==> src/rtl/sha_msg_padder_p.sv <==
// SHA-1/SHA-256 message padder: streams message words through, appends the 0x80 marker,
// zero fill and the 64-bit big-endian bit length, and flags block and message boundaries.
module sha_msg_padder_p #(
  parameter int DATA_W = 64,
  parameter int CNT_W  = 64
) (
  input  logic                      clk,
  input  logic                      rst,
  input  logic [DATA_W-1:0]         in_data,
  input  logic                      in_valid,
  input  logic                      in_last,
  input  logic [$clog2(DATA_W/8):0] in_bytes,
  output logic                      in_ready,
  output logic [DATA_W-1:0]         out_data,
  output logic                      out_valid,
  input  logic                      out_ready,
  output logic                      out_block_end,
  output logic                      out_last_block,
  output logic                      out_msg_end
);
  localparam int BPW  = DATA_W / 8;
  localparam int KW   = $clog2(BPW) + 1;
  localparam int WPB  = 512 / DATA_W;
  localparam int LW   = 64 / DATA_W;
  localparam int WI_W = $clog2(WPB);
  localparam logic [WI_W-1:0]   W_END   = WI_W'(WPB - 1);
  localparam logic [WI_W-1:0]   W_PRE   = WI_W'(WPB - LW - 1);  // last word before the length field
  localparam logic [KW-1:0]     K_FULL  = KW'(BPW);
  localparam logic [DATA_W-1:0] WORD_80 = {8'h80, {(DATA_W-8){1'b0}}};

  typedef enum logic [1:0] {DATA = 2'd0, PAD80 = 2'd1, ZERO = 2'd2, LEN = 2'd3} state_t;

  state_t            state_r, state_nxt_s;
  logic [WI_W-1:0]   w_r;
  logic [CNT_W-1:0]  len_r, len_nxt_s;
  logic              last_blk_r, lb_nxt_s;
  logic [DATA_W-1:0] out_data_r, word_s, len_word_s;
  logic              out_valid_r, out_block_end_r, out_last_block_r, out_msg_end_r;
  logic              can_load_s, load_s, lastb_s;
  logic              pad_fit_s, pad_lb_s, full_lb_s;
  state_t            pad_state_s;

  // Keep bytes 0..k-1, put the 0x80 marker in byte k, zero the rest.
  function automatic logic [DATA_W-1:0] pad_word(input logic [DATA_W-1:0] d, input logic [KW-1:0] k);
    logic [DATA_W-1:0] r;
    r = '0;
    for (int b = 0; b < BPW; b++) begin
      if (b < int'(k))       r[DATA_W-1-8*b -: 8] = d[DATA_W-1-8*b -: 8];
      else if (b == int'(k)) r[DATA_W-1-8*b -: 8] = 8'h80;
      else                   r[DATA_W-1-8*b -: 8] = 8'h00;
    end
    return r;
  endfunction

  assign can_load_s     = !out_valid_r || out_ready;
  assign in_ready       = !rst && (state_r == DATA) && can_load_s;
  assign out_data       = out_data_r;
  assign out_valid      = out_valid_r;
  assign out_block_end  = out_block_end_r;
  assign out_last_block = out_last_block_r;
  assign out_msg_end    = out_msg_end_r;
  // High length word first when the length spans two words.
  assign len_word_s = DATA_W'(len_r >> ((w_r == W_END) ? 0 : (CNT_W - DATA_W)));

  // Next-state, next output word and the final-block decision once the marker position is known.
  always_comb begin
    load_s      = 1'b0;
    state_nxt_s = state_r;
    word_s      = '0;
    lastb_s     = 1'b0;
    lb_nxt_s    = last_blk_r;
    len_nxt_s   = len_r;
    pad_fit_s   = (w_r <= W_PRE);
    full_lb_s   = (w_r < W_PRE);
    if (w_r == W_END) begin
      pad_state_s = ZERO;
      pad_lb_s    = 1'b1;
    end else if (w_r == W_PRE) begin
      pad_state_s = LEN;
      pad_lb_s    = 1'b1;
    end else begin
      pad_state_s = ZERO;
      pad_lb_s    = pad_fit_s;
    end
    case (state_r)
      DATA: begin
        if (in_valid && can_load_s) begin
          load_s = 1'b1;
          if (!in_last) begin
            word_s    = in_data;
            len_nxt_s = len_r + CNT_W'(DATA_W);
          end else if (in_bytes >= K_FULL) begin
            word_s      = in_data;
            len_nxt_s   = len_r + CNT_W'(DATA_W);
            lastb_s     = full_lb_s;
            state_nxt_s = PAD80;
          end else begin
            word_s      = pad_word(in_data, in_bytes);
            len_nxt_s   = len_r + (CNT_W'(in_bytes) << 3);
            lastb_s     = pad_fit_s;
            state_nxt_s = pad_state_s;
            lb_nxt_s    = pad_lb_s;
          end
        end else begin
          load_s = 1'b0;
        end
      end
      PAD80: begin
        if (can_load_s) begin
          load_s      = 1'b1;
          word_s      = WORD_80;
          lastb_s     = pad_fit_s;
          state_nxt_s = pad_state_s;
          lb_nxt_s    = pad_lb_s;
        end else begin
          load_s = 1'b0;
        end
      end
      ZERO: begin
        if (can_load_s) begin
          load_s  = 1'b1;
          lastb_s = last_blk_r;
          if (last_blk_r && (w_r == W_PRE)) begin
            state_nxt_s = LEN;
          end else if (!last_blk_r && (w_r == W_END)) begin
            lb_nxt_s = 1'b1;
          end else begin
            state_nxt_s = ZERO;
          end
        end else begin
          load_s = 1'b0;
        end
      end
      LEN: begin
        if (can_load_s) begin
          load_s  = 1'b1;
          word_s  = len_word_s;
          lastb_s = 1'b1;
          if (w_r == W_END) begin
            state_nxt_s = DATA;
            len_nxt_s   = '0;
            lb_nxt_s    = 1'b0;
          end else begin
            state_nxt_s = LEN;
          end
        end else begin
          load_s = 1'b0;
        end
      end
      default: begin
        state_nxt_s = DATA;
      end
    endcase
  end

  // State, counters and the registered output stage.
  always_ff @(posedge clk or posedge rst) begin
    if (rst) begin
      state_r          <= DATA;
      w_r              <= '0;
      len_r            <= '0;
      last_blk_r       <= 1'b0;
      out_data_r       <= '0;
      out_valid_r      <= 1'b0;
      out_block_end_r  <= 1'b0;
      out_last_block_r <= 1'b0;
      out_msg_end_r    <= 1'b0;
    end else begin
      state_r    <= state_nxt_s;
      len_r      <= len_nxt_s;
      last_blk_r <= lb_nxt_s;
      if (load_s) begin
        out_data_r       <= word_s;
        out_valid_r      <= 1'b1;
        out_block_end_r  <= (w_r == W_END);
        out_last_block_r <= lastb_s;
        out_msg_end_r    <= (state_r == LEN) && (w_r == W_END);
        w_r              <= w_r + WI_W'(1);
      end else if (can_load_s) begin
        out_valid_r      <= 1'b0;
        out_block_end_r  <= 1'b0;
        out_last_block_r <= 1'b0;
        out_msg_end_r    <= 1'b0;
      end
    end
  end
endmodule

==> config.mk <==
export PLATFORM = ihp-sg13g2
export DESIGN_NAME = sha_msg_padder_p
export DESIGN_NICKNAME = d
export VERILOG_FILES = /design/src/rtl/sha_msg_padder_p.sv
export SDC_FILE = /design/constraint.sdc
export NUM_CORES = 1
export LEC_CHECK = 0
export BUFFER_PORTS_ARGS = -buffer_cell sg13g2_buf_1
export CORE_MARGIN = 24
export CORE_UTILIZATION = 50
export DETAILED_ROUTE_END_ITERATION = 7
export HOLD_SLACK_MARGIN = 0.15
export PLACE_DENSITY = 0.73
export REMOVE_ABC_BUFFERS = 1
export SYNTH_ARGS = -nofsm -noshare
export SYNTH_HDL_FRONTEND = slang
export SYNTH_SLANG_ARGS = --single-unit
==> constraint.sdc <==
create_clock -name clk -period 3.4 [get_ports clk]
set_input_delay 0.34 -clock clk [delete_from_list [all_inputs] [get_ports clk]]
set_output_delay 0.34 -clock clk [all_outputs]
set_load 0.1 [all_outputs]
==> summary.txt <==
Place
  • Placer Congestion: 0.549
  • IO buf count: 141
  • Hpwl dp: roughly 28 mm
  • Placed instance area: 0.0151 sq mm

Critical path
  • Reg-to-Reg End: len_r[57]$_DFFE_PP0P_
  • Crit path arrival time: between 2 and 2.5 ns
  • Crit Path Class: register to register
  • Worst setup SP type: register
  • Reg2reg path depth: 7
  • Worst r2r src: len_r[17]$_DFFE_PP0P_
  • Critical path required time: 3.65 ns
  • CP Max Fanout: 8
  • FF-to-FF setup slack: 1.22 ns
  • CP endpoint kind: register

Finish
  • Area added between synthesis and finish: 20.8%
  • Fillers: 1456
  • Share of post-route cells with drive strength above 1: 5.00%
  • Number of diodes: 0
  • Fin nets: approximately 1300
  • Final Cell Area: 0.0175 sq mm

STA
  • Max-fanout violation count: 1
  • # setup viols final: 0
  • Fmax: 460 MHz
  • Slew of the pin with the lowest slew margin: 0.546 ns
  • Min cycle time layout: around 2.2 ns
  • Fin. Hold Viols: 0
  • Slew headroom: approximately 78%
  • Post-route clock period utilization: a little under two thirds
  • Setup Skew: about 0.0061 ns
  • RSZ-0062 raised after global routing: false
  • Max-slew violations: 0
  • Setup TNS: 0 ns

Global routing
  • Vias in the first global route: 8024
  • Pin count of the biggest net entering global routing: 17
  • Gr ovfl total: 0
  • Total GRT Usage: 10.5%
  • First-pass GRT wire length: 57.4 mm
  • Initial antenna violation count: 0

Clock tree
  • CTS sink cnt: 135
  • Clk root buf: buf_8
  • CTS tree: done
  • H-tree depth: 5
  • Clock tree buffer depth: 3
  • Insertion delay to the later sink of the worst-skew pair: 0.37 ns
  • Post-cts sizing count: 0
  • CTS buffer count: 49
  • Clk slew on worst S/H paths: approximately 0.03 ns

Synthesis
  • Synth Cell Area: 0.0145 sq mm
  • Synth top area share: 45.6%
  • Synth unique cells: 37
  • Flip-flop and latch count after synthesis: between 100 and 150
  • Area leader, netlist: dfrbpq_1
  • Post-synthesis cell count: 978
  • Yosys Warn Count: 1
  • Mean Syn Cell Area: 14.8 sq um
  • Sequential area share after synthesis: 45.6%
  • Most common flop cell mapped by yosys: dfrbpq_1
  • Top post-synthesis cells by area: dfrbpq_1, nand2_1, o21ai_1

Floorplanning
  • Row count: between 40 and 50
  • Die extent in x: 218 microns
  • Die area: 0.0477 sq mm
  • Die height: 218 microns
  • Num ports: 142
  • Core area: 0.0283 sq mm
  • Initial Util: 51.4%
  • # Taps: 0

Route
  • WL/cell: around 31 microns
  • First drt pass iteration count: 5
  • Final wirelength: around 38 mm
  • DR iter-0 viols: ~510
  • Final ANT Viol Nets: 0
  • Vias/cell: 6.70
  • Residual DRC: 0
  • Via count: 8048

Worst hold path
  • Hold crit path type: primary input to register
  • Hold path cells: 3
  • HP Start: in_data[1]
  • Worst hold path endpoint: out_data[1]$_DFFE_PP0P_

Flow run
  • Max-cap check violation count: 0

Power
  • Final Power: 5480 uW
  • Worst vdd ir: roughly 0.0056 V
  • PwrDens: roughly 310 mW/mm^2
  • Static leakage: ~0.78 uW

Status
  • Failing checks: max-fanout violations
  • Outcome: finished, violations left
## layout by cell type (no fill, tap or decap), types with 12 or more instances in the layout
| master | instances |
|---|---|
| a21o_1 | 16 |
| a21oi_1 | 44 |
| a22oi_1 | 75 |
| and2_1 | 34 |
| buf_1 | 218 |
| buf_16 | 16 |
| buf_8 | 33 |
| dfrbpq_1 | 135 |
| dlygate4sd3_1 | 58 |
| inv_1 | 46 |
| mux2_1 | 13 |
| nand2_1 | 154 |
| nand3_1 | 49 |
| nand4_1 | 32 |
| nor2_1 | 64 |
| nor3_1 | 22 |
| nor4_1 | 12 |
| o21ai_1 | 93 |
## per-stage QoR
step	cells	util, %	worst slack, ns	hold WS (ns)
floorplan	868	-	0.546	0.262
global placement	1087	53.3	1.31	0.274
detailed placement	1087	53.3	1.18	0.279
CTS	1201	62.1	1.31	0.155
global route	1201	62.1	1.05	0.174
finish	1201	62.1	1.22	0.198
## routing by layer
metal   track usage (%)  wire length (microns)  up-vias
Metal1                -                      -     3950
Metal2             25.0                  18000     3758
Metal3             17.2                  17500      331
Metal4            0.423                   2190        9
Metal5                0                     57        -
## critical path, cell delays in order, from the launching register on
cell and delay (ns):
dfrbpq_1 0.28, nand4_1 0.45, nor3_1 0.38, nand2_1 0.32, nor4_1 0.20, and2_1 0.14
nand4_1 0.14, mux2_1 0.16
## layout make-up
class	count	area, sq um	area share (%)
Sequential cell	135	6610	37.7
Inverter	39	212	1.21
Clock buffer	49	1500	8.58
Timing Repair Buffer	277	2540	14.5
Clock inverter	7	38.1	0.217
Multi-Input combinational cell	694	6630	37.8
## how the worst max path moves through the flow
stage	start	endpoint	slack (ns)	depth (start not counted)
6_report	len_r[17]$_DFFE_PP0P_	len_r[57]$_DFFE_PP0P_	1.22	7
5_1_grt	len_r[18]$_DFFE_PP0P_	len_r[57]$_DFFE_PP0P_	1.05	7
4_1_cts	len_r[17]$_DFFE_PP0P_	len_r[43]$_DFFE_PP0P_	1.31	6
3_5_place_dp	in_bytes[2]	len_r[43]$_DFFE_PP0P_	1.18	8
3_3_place_gp	in_last	len_r[39]$_DFFE_PP0P_	1.31	9
2_1_floorplan	rst	last_blk_r$_DFFE_PP0P_	0.55	1
## synth_stat cells, drive strengths merged (12+ instances only)
cell type / count
nand2: 155
dfrbpq: 135
buf: 110
o21ai: 93
a22oi: 75
nor2: 66
nand3: 49
a21oi: 45
inv: 39
and2: 34
nand4: 32
nor3: 23
a21o: 16
nor4: 14
mux2: 13
and3: 12
## registers in the layout (all words and copies together), names as in the netlist
| signal | count |
|---|---|
| last_blk_r | 1 |
| len_r | 61 |
| out_block_end | 1 |
| out_data | 64 |
| out_last_block | 1 |
| out_msg_end | 1 |
| out_valid | 1 |
| state_r | 2 |
| w_r | 3 |
## where the power goes
group,switching (uW),internal (uW)
Combinational,740,238
Clock,587,1400
Sequential,113,2400
Total,1440,4040
## logic make-up after synthesis
| family | count (synthesis) | synth area share, % |
|---|---|---|
| multiplexers | 13 | 1.63 |
| AND/OR/NAND/NOR | 424 | 25.6 |
| buffers and inverters | 149 | 8.75 |
| AO/OA/AOI/OAI | 235 | 16.3 |
| XOR/XNOR | 22 | 2.20 |
| flip-flops | 135 | 45.6 |
## repair_timing
action                    CTS  global route
hold buffers               58             0
hold endpoints to repair   58             0
setup buffers               0             0
Note: power is estimated with default switching activity, not from simulation.
